<file path="config.mk">
export PLATFORM = ihp-sg13g2
export DESIGN_NAME = key_event_capture
export DESIGN_NICKNAME = d
export VERILOG_FILES = /design/src/rtl/key_event_capture.sv
export SDC_FILE = /design/constraint.sdc
export NUM_CORES = 1
export LEC_CHECK = 0
export ABC_AREA = 1
export BUFFER_PORTS_ARGS = -buffer_cell sg13g2_buf_4
export CORE_MARGIN = 30
export CORE_UTILIZATION = 52
export CTS_BUF_LIST = sg13g2_buf_4 sg13g2_buf_8 sg13g2_buf_16
export CTS_CLUSTER_SIZE = 6
export DETAILED_ROUTE_END_ITERATION = 8
export GPL_TIMING_DRIVEN = 0
export PLACE_DENSITY = 0.78
export SLEW_MARGIN = 25
export SYNTH_ARGS = -nofsm -noshare
export SYNTH_HDL_FRONTEND = slang
export SYNTH_SLANG_ARGS = --single-unit
</file>
<file path="constraint.sdc">
create_clock -name clk -period 1.7 [get_ports clk]
set_input_delay 0.255 -clock clk [delete_from_list [all_inputs] [get_ports clk]]
set_output_delay 0.255 -clock clk [all_outputs]
set_load 0.03 [all_outputs]
</file>
<file path="src/rtl/key_event_capture.sv">
// Eight-key capture: 2-flop sync, per-key debounce, rising-edge pending set, and a
// one-hot presenter FSM for an 8:3 encoder. Define KEYCAP_OVERRUN_EN to add the sticky overrun flag.
module key_event_capture #(
    parameter int DEB_CYCLES = 4
) (
    input  logic clk,
    input  logic rst,
    input  logic K7, K6, K5, K4, K3, K2, K1, K0,
    input  logic ack,
`ifdef KEYCAP_OVERRUN_EN
    output logic overrun,
`endif
    output logic en,
    output logic Y7, Y6, Y5, Y4, Y3, Y2, Y1, Y0
);
    localparam logic [3:0] LP_DEB = 4'(DEB_CYCLES);

    typedef enum logic [1:0] {S_IDLE, S_PRESENT, S_GAP} state_t;

    logic [7:0]      w_k;
    logic [7:0]      r_sync1, r_sync2, r_deb, r_deb_d, r_pend;
    logic [7:0][3:0] r_cnt;
    logic [2:0]      r_sel, w_hi;
    logic [7:0]      w_rise, w_clr, w_y;
    logic            w_load;
    state_t          r_state, w_next;

    assign w_k = {K7, K6, K5, K4, K3, K2, K1, K0};

    always_ff @(posedge clk or posedge rst) begin
        if (rst) begin
            r_sync1 <= '0;
            r_sync2 <= '0;
        end else begin
            r_sync1 <= w_k;
            r_sync2 <= r_sync1;
        end
    end

    // A level change is accepted one edge after the counter has reached DEB_CYCLES.
    always_ff @(posedge clk or posedge rst) begin
        if (rst) begin
            r_cnt <= '0;
            r_deb <= '0;
        end else begin
            for (int i = 0; i < 8; i++) begin
                if (r_sync2[i] == r_deb[i]) begin
                    r_cnt[i] <= '0;
                end else if (r_cnt[i] == LP_DEB) begin
                    r_deb[i] <= r_sync2[i];
                    r_cnt[i] <= '0;
                end else begin
                    r_cnt[i] <= r_cnt[i] + 4'd1;
                end
            end
        end
    end

    assign w_rise = r_deb & ~r_deb_d;
    assign w_clr  = (r_state == S_PRESENT && ack) ? (8'(1) << r_sel) : 8'h00;

    // Set beats clear, so a re-press landing on the ack cycle is kept as a new event.
    always_ff @(posedge clk or posedge rst) begin
        if (rst) begin
            r_deb_d <= '0;
            r_pend  <= '0;
        end else begin
            r_deb_d <= r_deb;
            r_pend  <= (r_pend & ~w_clr) | w_rise;
        end
    end

`ifdef KEYCAP_OVERRUN_EN
    always_ff @(posedge clk or posedge rst) begin
        if (rst)
            overrun <= 1'b0;
        else if (|(w_rise & r_pend & ~w_clr))
            overrun <= 1'b1;
    end
`endif

    always_comb begin
        w_hi = 3'd0;
        for (int i = 0; i < 8; i++)
            if (r_pend[i]) w_hi = 3'(i);
    end

    always_ff @(posedge clk or posedge rst) begin
        if (rst) begin
            r_state <= S_IDLE;
            r_sel   <= '0;
        end else begin
            r_state <= w_next;
            if (w_load) r_sel <= w_hi;
        end
    end

    always_comb begin
        w_next = r_state;
        w_load = 1'b0;
        en     = 1'b0;
        w_y    = 8'h00;
        case (r_state)
            S_IDLE: begin
                if (|r_pend) begin
                    w_load = 1'b1;
                    w_next = S_PRESENT;
                end
            end
            S_PRESENT: begin
                en  = 1'b1;
                w_y = 8'(1) << r_sel;
                if (ack) w_next = S_GAP;
            end
            S_GAP:   w_next = S_IDLE;
            default: w_next = S_IDLE;
        endcase
    end

    assign {Y7, Y6, Y5, Y4, Y3, Y2, Y1, Y0} = w_y;
endmodule

</file>
==> results of run 1 <==
-- placed cells by master, fill, tap and decap left out --
cell type	Yosys	routed
o21ai_1	28	28
nand2_1	36	36
a21oi_1	19	19
nand3_1	14	14
nor2_2	3	3
dlygate4sd3_1	0	9
inv_1	55	57
dfrbpq_1	77	77
nand4_1	2	2
nand2_2	1	1
inv_2	1	2
nor2_1	44	44
buf_1	0	14
buf_4	0	20
buf_16	0	16
xor2_1	3	3
xnor2_1	5	5
nor3_1	15	15
-- synth_stat cells --
cell type,instances
nor2_2,3
nand2_2,1
a21oi_1,19
xnor2_1,5
dfrbpq_1,77
o21ai_1,28
xor2_1,3
nand4_1,2
inv_1,55
nor3_1,15
nand3_1,14
nand2_1,36
inv_2,1
nor2_1,44
-- cell families (layout without fill, tap and decap cells) --
logic type,Yosys count,after routing
compound gates,47,47
xor+xnor,8,8
buf+inv,56,118
flops,77,77
simple gates,115,115
-- where the power goes --
part | total, W | switching, W | internal (W)
Sequential | 0.00335 | 0.000211 | 0.00314
Clock | 0.00201 | 0.000562 | 0.00144
Combinational | 0.000860 | 0.000534 | 0.000326
Total | 0.00621 | 0.00131 | 0.00490
-- worst reg2reg max path, stage delays in order, from the launching register on --
cell      delay [ps]
dfrbpq_1         190
inv_2             30
nor2_2            80
nand2_2           60
buf_1            160
o21ai_1          150
o21ai_1           70
-- metrics by stage --
stage / std cells / worst slack [ps] / instance area, sq um / util (%) / hold WS (ps)
6_report: 365 / 182 / 6810 / 65.0 / 178
5_1_grt: 365 / 72.7 / 6810 / 65.0 / 165
4_1_cts: 365 / 157 / 6810 / 65.0 / 180
3_5_place_dp: 336 / 418 / 5910 / 56.4 / 184
3_3_place_gp: 322 / 270 / 5810 / 55.4 / 184
2_1_floorplan: 303 / 568 / 5530 / - / 184
-- flip-flops by register name, summed over array words and instances (netlist names) --
| signal | flops |
|---|---|
| r_deb_d | 8 |
| r_pend | 8 |
| r_cnt | 32 |
| r_sync1 | 8 |
| r_deb | 8 |
| r_state | 2 |
| r_sync2 | 8 |
| r_sel | 3 |
-- worst paths after layout --
path | to | slack, ps | depth (start not counted)
worst max register to register | r_pend[0] | 850 | 6
min in group clk | r_sync2[6] | 190 | 0
worst min register to register | r_sync2[6] | 190 | 0
max in group asynchronous | r_cnt[22] | 910 | 5
worst min-delay path | r_deb_d[6] | 180 | 3
worst max-delay path | Y2 | 180 | 6
-- routing by layer --
| metal | wire length (microns) | up-vias | global-route usage [%] |
|---|---|---|---|
| Metal5 | 0 | - | 0 |
| Metal2 | 4490 | 929 | 11.7 |
| Metal3 | 3060 | 38 | 6.22 |
| Metal4 | 165 | 0 | 0.136 |
| Metal1 | - | 1150 | - |
-- what timing repair did --
item / CTS / global route
hold buffers: 9 / 0
setup buffers: 0 / 0
endpoints found under the hold margin: 10 / 0
-- final cells by class --
cell class                 instances  area (sq um)  area share (%)
clock buffer                      17           740            10.9
timing repair buffer              42           524            7.70
multi-input combinational        170          1450            21.3
sequential                        77          3770            55.4
inverter                          56           308            4.53
clock inverter                     3          16.3           0.240
==> impl_metrics.py, run 1 <==
metrics = {
    "job": {
        "cap_violations": 0,
    },
    "worst_setup_path": {
        "slowest_delay_ps": 190,
        "path_cells": "inv_2 -> nor2_2 -> inv_1 -> buf_1 -> nor2_1 -> buf_4",
        "crit_fanout": 8,
        "crit_family": "buffers and inverters",
        "crit_type": "reg2out",
        "worstPathRequired_ps": 1440,
        "crit_arrival_ps": 1260,
        "cp-end-kind": "primary output",
        "crit_path_start": "r_state[0]",
        "cpMaxStageDelayCell": "dfrbpq_1",
        "startpoint_type": "register",
        "worst_r2r_startpoint": "r_state[0]",
        "crit_buf_inv": 4,
    },
    "cells_and_area": {
        "diodes": 0,
        "fill_cells": 471,
        "nNetsFinal": 375,
        "drive_above_1_share_pct": 11.5,
        "area_growth_pct": 23.2,
    },
    "placement": {
        "io_buffers": 19,
        "gp_congestion": 0.478,
        "dpl.hpwl_mm": 5.69,
    },
    "drt": {
        "routed_via_density": 5.80,
        "drt_iter0_drc": 105,
        "route.detailed.drc": 0,
        "wl_mm": 7.72,
        "num_vias": 2117,
        "dr.pass1.iters": 4,
        "final_antenna_net_count": 0,
        "detail_route.wl_per_cell_microns": 21.1,
    },
    "synth": {
        "yosysWarnings": 1,
        "syn_avg_cell_area_sq_um": 18.3,
        "yosys.area_share.simple_pct": 16.4,
        "syn-num-nets": 314,
        "yosys.area.top_type": "dfrbpq_1",
        "syn_inst": 303,
        "syn-cell-area_sq_um": 5530,
        "synth_xor_area_share_pct": 2.10,
        "yosys-top-cells-area": "dfrbpq_1 68%, nor2_1 5.8%, inv_1 5.4%, nand2_1 4.7%, o21ai_1 4.6%",
        "synth.distinct_cells": 14,
        "synth_comb_area_leader": "simple AND/OR/NAND/NOR gates",
        "ys_seq_elements": 77,
        "synth.top_cell.area_share_pct": 68.2,
        "synth.mux.area_fraction_pct": 0,
        "ys_seq_area_share_pct": 68.2,
        "synth-compound-area-share_pct": 7.71,
    },
    "grt": {
        "grtUsageTotal_pct": 4.35,
        "overflow": 0,
        "grt_pass1_wl_mm": 12.8,
        "antenna_found_initial": 0,
        "grt_max_degree": 17,
        "grt_pass1_vias": 2157,
    },
    "floorplan": {
        "start_util_pct": 52.8,
        "dieWidth_microns": 163,
        "core-area_sq_um": 10500,
        "dieHeight_microns": 163,
        "tapCellCount": 0,
        "die_area_sq_um": 26600,
        "rows": 27,
        "ios": 20,
    },
    "sta": {
        "period_share_pct": 89.3,
        "period_needed_ps": 1520,
        "drv_fanout": 1,
        "clock_skew_ps": 4.35,
        "finalHoldViolations": 0,
        "slew_headroom_pct": 86.7,
        "final.setup.tns_ps": 0,
        "timing.fmax_mhz": 659,
        "tightest_slew_ps": 332,
        "rsz0062_at_grt": "no",
        "slew_violations": 0,
        "finalSetupViolCount": 0,
    },
    "hold_path": {
        "hp-class": "in2async",
    },
    "clock_network": {
        "htree_num_levels": 4,
        "root_buffer": "buf_4",
        "cts_tree": "done",
        "cts_resized": 0,
        "clock_latency_ps": 460,
        "numCtsBuffers": 17,
        "clockBufferDepth": 2,
        "clk_pin_slew_worst_paths_ps": 30,
        "cts.sinks": 77,
    },
    "power_and_ir_drop": {
        "power.leakage_nw": 288,
        "p_per_area_nw_per_um2": 912,
        "peakVddDrop_v": 0.00681,
        "power.total_w": 0.00621,
    },
    "run_status": {
        "status": "finished, violations left",
        "violations": "fanout limit",
    },
}
(Power assumes the default switching activity.)
==> run 2, diff against run 1 <==
Settings changed: CAP_MARGIN set to 15, CTS_BUF_LIST sg13g2_buf_4 sg13g2_buf_8 sg13g2_buf_16 to sg13g2_buf_16.
==> run 2 against run 1 <==
  * The run still ends with fanout limit unresolved
  * Critical path depth stayed put
  * Highest routed layer unchanged
  * Sequential cell count stayed put
  * Sequential power hardly changed
  * Count of clock-buffer cells in the layout stayed put
==> impl_metrics.py, run 2 (synthesis gave the netlist of run 1 again) <==
metrics = {
    "grt": {
        "grt_max_degree": 17,
        "grt_pass1_wl_mm": 12.5,
        "overflow": 0,
        "antenna_found_initial": 0,
        "grt_pass1_vias": 2118,
        "grtUsageTotal_pct": 4.24,
    },
    "worst_setup_path": {
        "slowest_delay_ps": 190,
        "crit_type": "reg2out",
        "regToRegSetupSlack_ps": 850,
        "startpoint_type": "register",
        "reg2reg_depth": 6,
        "cpMaxStageDelayCell": "dfrbpq_1",
        "worstPathRequired_ps": 1440,
        "crit_arrival_ps": 1010,
        "worst_r2r_startpoint": "r_state[0]",
        "path_cells": "inv_2 -> nor2_2 -> inv_1 -> buf_1 -> nor2_1 -> buf_4",
        "rr_endpoint": "r_pend[0]",
        "crit_fanout": 8,
        "cp-end-kind": "primary output",
    },
    "power_and_ir_drop": {
        "comb_power_share_pct": 13.6,
        "switching_power_w": 0.00130,
        "p_sw_share_pct": 21.0,
        "pwr-share-clk_pct": 32.3,
        "power.leakage_nw": 294,
        "seqPwrFrac_pct": 54.1,
        "intPower_w": 0.00490,
        "peakVddDrop_v": 0.00762,
        "p_per_area_nw_per_um2": 926,
    },
    "cells_and_area": {
        "multi_input_area_sq_um": 1450,
        "stdcell_count": 356,
        "fill_cells": 476,
        "final_common_cell": "dfrbpq_1",
        "register_area_sq_um": 3770,
        "area_growth_pct": 21.1,
        "top_register": "r_cnt",
        "diodes": 0,
        "nNetsFinal": 366,
        "drive_above_1_share_pct": 11.8,
        "final_cell_mix": "77 x dfrbpq_1, 57 x inv_1, 44 x nor2_1",
        "largest_reg_flops": 32,
        "utilization_pct": 63.9,
    },
    "placement": {
        "io_buffers": 19,
        "dpl.cell_count": 336,
        "dp_slack_ps": 418,
        "gp_congestion": 0.478,
        "dpl.hpwl_mm": 5.69,
    },
    "sta": {
        "tightest_slew_ps": 226,
        "layout_setup_ws_ps": 437,
        "slew_headroom_pct": 91.0,
        "slew_violations": 0,
        "finalHoldViolations": 0,
        "timing.fmax_mhz": 792,
        "holdWs_ps": 133,
        "clock_skew_ps": 2.95,
        "period_needed_ps": 1260,
        "final.setup.tns_ps": 0,
        "finalSetupViolCount": 0,
        "period_share_pct": 74.3,
        "rsz0062_at_grt": "no",
        "drv_fanout": 1,
    },
    "drt": {
        "route.metal4.wl_microns": 154,
        "routed_via_density": 5.85,
        "dr.pass1.iters": 4,
        "route.detailed.drc": 0,
        "final_antenna_net_count": 0,
        "drt_iter0_drc": 105,
        "wl_metal2_mm": 4.37,
        "num_vias": 2081,
        "dr_wl_metal3_mm": 3.08,
        "wl_mm": 7.60,
        "detail_route.wl_per_cell_microns": 21.4,
    },
    "job": {
        "cap_violations": 0,
    },
    "clock_network": {
        "cts.sinks": 77,
        "cts_tree": "done",
        "holdBufCountCts": 0,
        "clockBufferDepth": 2,
        "numCtsBuffers": 17,
        "clk_pin_slew_worst_paths_ps": 20,
        "root_buffer": "buf_16",
        "htree_num_levels": 4,
        "clock_latency_ps": 210,
        "cts_resized": 0,
        "cts_setup_buffers": 0,
    },
    "floorplan": {
        "core-area_sq_um": 10500,
        "die_area_sq_um": 26600,
        "dieHeight_microns": 163,
        "start_util_pct": 52.8,
        "dieWidth_microns": 163,
        "ios": 20,
        "rows": 27,
        "tapCellCount": 0,
    },
    "hold_path": {
        "hp-class": "in2reg",
        "min_to": "r_sync1[0]",
        "worstHoldStart": "K0",
        "holdPathStages": 1,
    },
    "run_status": {
        "violations": "fanout limit",
        "status": "finished, violations left",
    },
}
-- run 2: layout make-up --
cell class | instances | area share [%]
timing repair buffer | 33 | 5.64
sequential | 77 | 56.3
clock buffer | 17 | 11.5
inverter | 56 | 4.61
multi-input combinational | 170 | 21.7
clock inverter | 3 | 0.244
-- run 2: layer usage --
metal   track usage [%]  share of wire, %
Metal2             11.3                57
Metal3             6.20                40
Metal4                0               2.0
Metal5                0                 0
-- run 2: worst max path at each step --
stage	end	slack, ps	from
after floorplan	r_cnt[0]	570	rst
after global routing	Y2	350	r_state[0]
after CTS	Y2	410	r_state[0]
after detailed placement	r_cnt[13]	420	rst
after global placement	r_state[0]	270	rst
final	Y2	440	r_state[0]
-- run 2: stage by stage --
| step | total power, W | cell area [sq um] |
|---|---|---|
| global placement | 0.00414 | 5810 |
| floorplan | 0.00392 | 5530 |
| CTS | 0.00624 | 6700 |
| finish | 0.00620 | 6700 |
| global route | 0.00645 | 6700 |
| detailed placement | 0.00421 | 5910 |
-- run 2: worst max-delay path, delay by kind of cell, from the launching register on --
kind	cells	cell delay, ps
buffers and inverters	4	380
AND/OR/NAND/NOR	2	220
flip-flops	1	190
-- run 2: power groups by stage --
stage                     clock (W)  sequential [W]  combinational, W
after floorplan                   0         0.00331          0.000609
after global placement            0         0.00335          0.000782
after detailed placement          0         0.00337          0.000839
after CTS                   0.00203         0.00335          0.000852
after global routing        0.00209         0.00339          0.000966
final                       0.00200         0.00335          0.000846
==> run 3, diff against run 2 <==
Settings changed: CORE_UTILIZATION 52 to 58, PLACE_DENSITY 0.78 to 0.83.
Clock period 1.7 ns to 1.3 ns, I/O delays scaled along.
==> run 3 against run 2 <==
  * The flow still finishes with violations (fanout limit)
  * Global-route usage increased by 0.45 points
  * Combinational power up 34%
  * Via count increased by 0.34%
  * Largest power group unchanged
==> impl_metrics.py, run 3 (synthesis gave the netlist of run 1 again) <==
metrics = {
    "clock_network": {
        "root_buffer": "buf_16",
        "htree_num_levels": 4,
        "cts_setup_buffers": 0,
        "numCtsBuffers": 17,
        "clockBufferDepth": 2,
        "cts_tree": "done",
        "cts.sinks": 77,
        "clk_pin_slew_worst_paths_ps": 20,
        "clock_latency_ps": 220,
    },
    "grt": {
        "overflow": 0,
        "antenna_found_initial": 0,
        "grt_pass1_vias": 2079,
        "grt_pass1_wl_mm": 12.6,
        "grtUsageTotal_pct": 4.68,
        "grt_max_degree": 17,
    },
    "power_and_ir_drop": {
        "power.leakage_nw": 212,
        "switching_power_w": 0.00173,
        "comb_power_share_pct": 13.8,
        "intPower_w": 0.00642,
        "seqPwrFrac_pct": 53.9,
        "p_sw_share_pct": 21.3,
        "pwr-share-clk_pct": 32.3,
        "peakVddDrop_v": 0.00747,
        "p_per_area_nw_per_um2": 1210,
    },
    "floorplan": {
        "tapCellCount": 0,
        "start_util_pct": 60.4,
        "dieHeight_microns": 158,
        "die_area_sq_um": 24900,
        "rows": 25,
        "dieWidth_microns": 158,
        "core-area_sq_um": 9160,
        "ios": 20,
    },
    "cells_and_area": {
        "top_register": "r_cnt",
        "area_growth_pct": 21.6,
        "fill_cells": 353,
        "nNetsFinal": 368,
        "largest_reg_flops": 32,
        "utilization_pct": 73.4,
        "final_common_cell": "dfrbpq_1",
        "drive_above_1_share_pct": 12.0,
        "final_cell_mix": "77 x dfrbpq_1, 57 x inv_1, 44 x nor2_1",
        "diodes": 0,
    },
    "placement": {
        "gp_congestion": 0.467,
        "dp_slack_ps": 212,
        "io_buffers": 19,
        "dpl.hpwl_mm": 5.54,
    },
    "drt": {
        "route.detailed.drc": 0,
        "dr.pass1.iters": 4,
        "num_vias": 2088,
        "final_antenna_net_count": 0,
        "wl_metal2_mm": 4.61,
        "dr_wl_metal3_mm": 3.00,
        "detail_route.wl_per_cell_microns": 21.8,
        "drt_iter0_drc": 112,
        "wl_mm": 7.81,
        "route.metal4.wl_microns": 203,
        "routed_via_density": 5.83,
    },
    "worst_setup_path": {
        "crit_type": "reg2out",
        "reg2reg_depth": 6,
        "regToRegSetupSlack_ps": 390,
        "worstPathRequired_ps": 1110,
        "startpoint_type": "register",
        "crit_fanout": 8,
        "worst_r2r_startpoint": "r_state[0]",
        "crit_arrival_ps": 970,
        "rr_endpoint": "r_pend[4]",
        "cp-end-kind": "primary output",
    },
    "sta": {
        "timing.fmax_mhz": 856,
        "slew_headroom_pct": 90.9,
        "finalSetupViolCount": 0,
        "period_needed_ps": 1170,
        "drv_fanout": 1,
        "period_share_pct": 89.9,
        "clock_skew_ps": 20.6,
        "rsz0062_at_grt": "no",
        "finalHoldViolations": 0,
        "tightest_slew_ps": 227,
        "slew_violations": 0,
        "layout_setup_ws_ps": 131,
    },
    "hold_path": {
        "worstHoldStart": "K3",
        "hp-class": "in2reg",
        "min_to": "r_sync1[3]",
        "holdPathStages": 1,
    },
    "run_status": {
        "status": "finished, violations left",
        "violations": "fanout limit",
    },
    "job": {
        "cap_violations": 0,
    },
}
==> run 3: per-stage QoR <==
step,cell area [sq um],power (W),hold WS (ps),setup TNS (ps),instances
after floorplan,5530,0.00513,184,0,303
after global placement,5810,0.00541,184,-3790,322
after detailed placement,5920,0.00550,184,0,337
after CTS,6700,0.00818,54.7,0,357
after global routing,6720,0.00846,25.3,0,358
final,6720,0.00815,66.2,0,358
==> run 3: what timing repair did <==
action / in CTS / in global routing
endpoints found under the hold margin: 0 / 1
endpoints found under the setup margin: 0 / 2
resized for setup: 0 / 1
hold buffers: 0 / 1
==> run 3: final cells by class <==
class	instances	area, sq um	area share, %
clock buffer	17	771	11.5
clock inverter	3	16.3	0.243
inverter	56	308	4.59
multi-input combinational	170	1450	21.6
sequential	77	3770	56.1
timing repair buffer	35	403	5.99
==> run 3: worst max-delay path: stages, from the launching register on <==
cell and delay, ps:
dfrbpq_1 190, inv_2 30, nor2_2 80, inv_1 70, buf_2 130, nor2_1 110, buf_4 140
==> run 3: how the worst max path moves through the flow <==
| stage | startpoint | endpoint | slack, ps | cells past startpoint |
|---|---|---|---|---|
| 2_1_floorplan | rst | r_cnt[0] | 230 | 1 |
| 3_3_place_gp | rst | r_cnt[15] | -60 | 2 |
| 3_5_place_dp | rst | r_sync1[3] | 210 | 5 |
| 6_report | r_state[0] | Y0 | 130 | 6 |
| 4_1_cts | r_state[0] | Y2 | 70 | 6 |
| 5_1_grt | r_state[0] | Y2 | 9 | 6 |
==> run 3: power by group through the flow <==
stage,clock (W),sequential [W],combinational [W]
finish,0.00263,0.00440,0.00113
floorplan,0,0.00433,0.000797
global placement,0,0.00439,0.00102
global route,0.00276,0.00444,0.00126
detailed placement,0,0.00441,0.00110
CTS,0.00266,0.00440,0.00112
==> run 3: layer usage <==
metal   part of all wire [%]  GRT usage, %
Metal4                   2.6         0.167
Metal2                    59          12.5
Metal5                     0             0
Metal3                    38          6.72
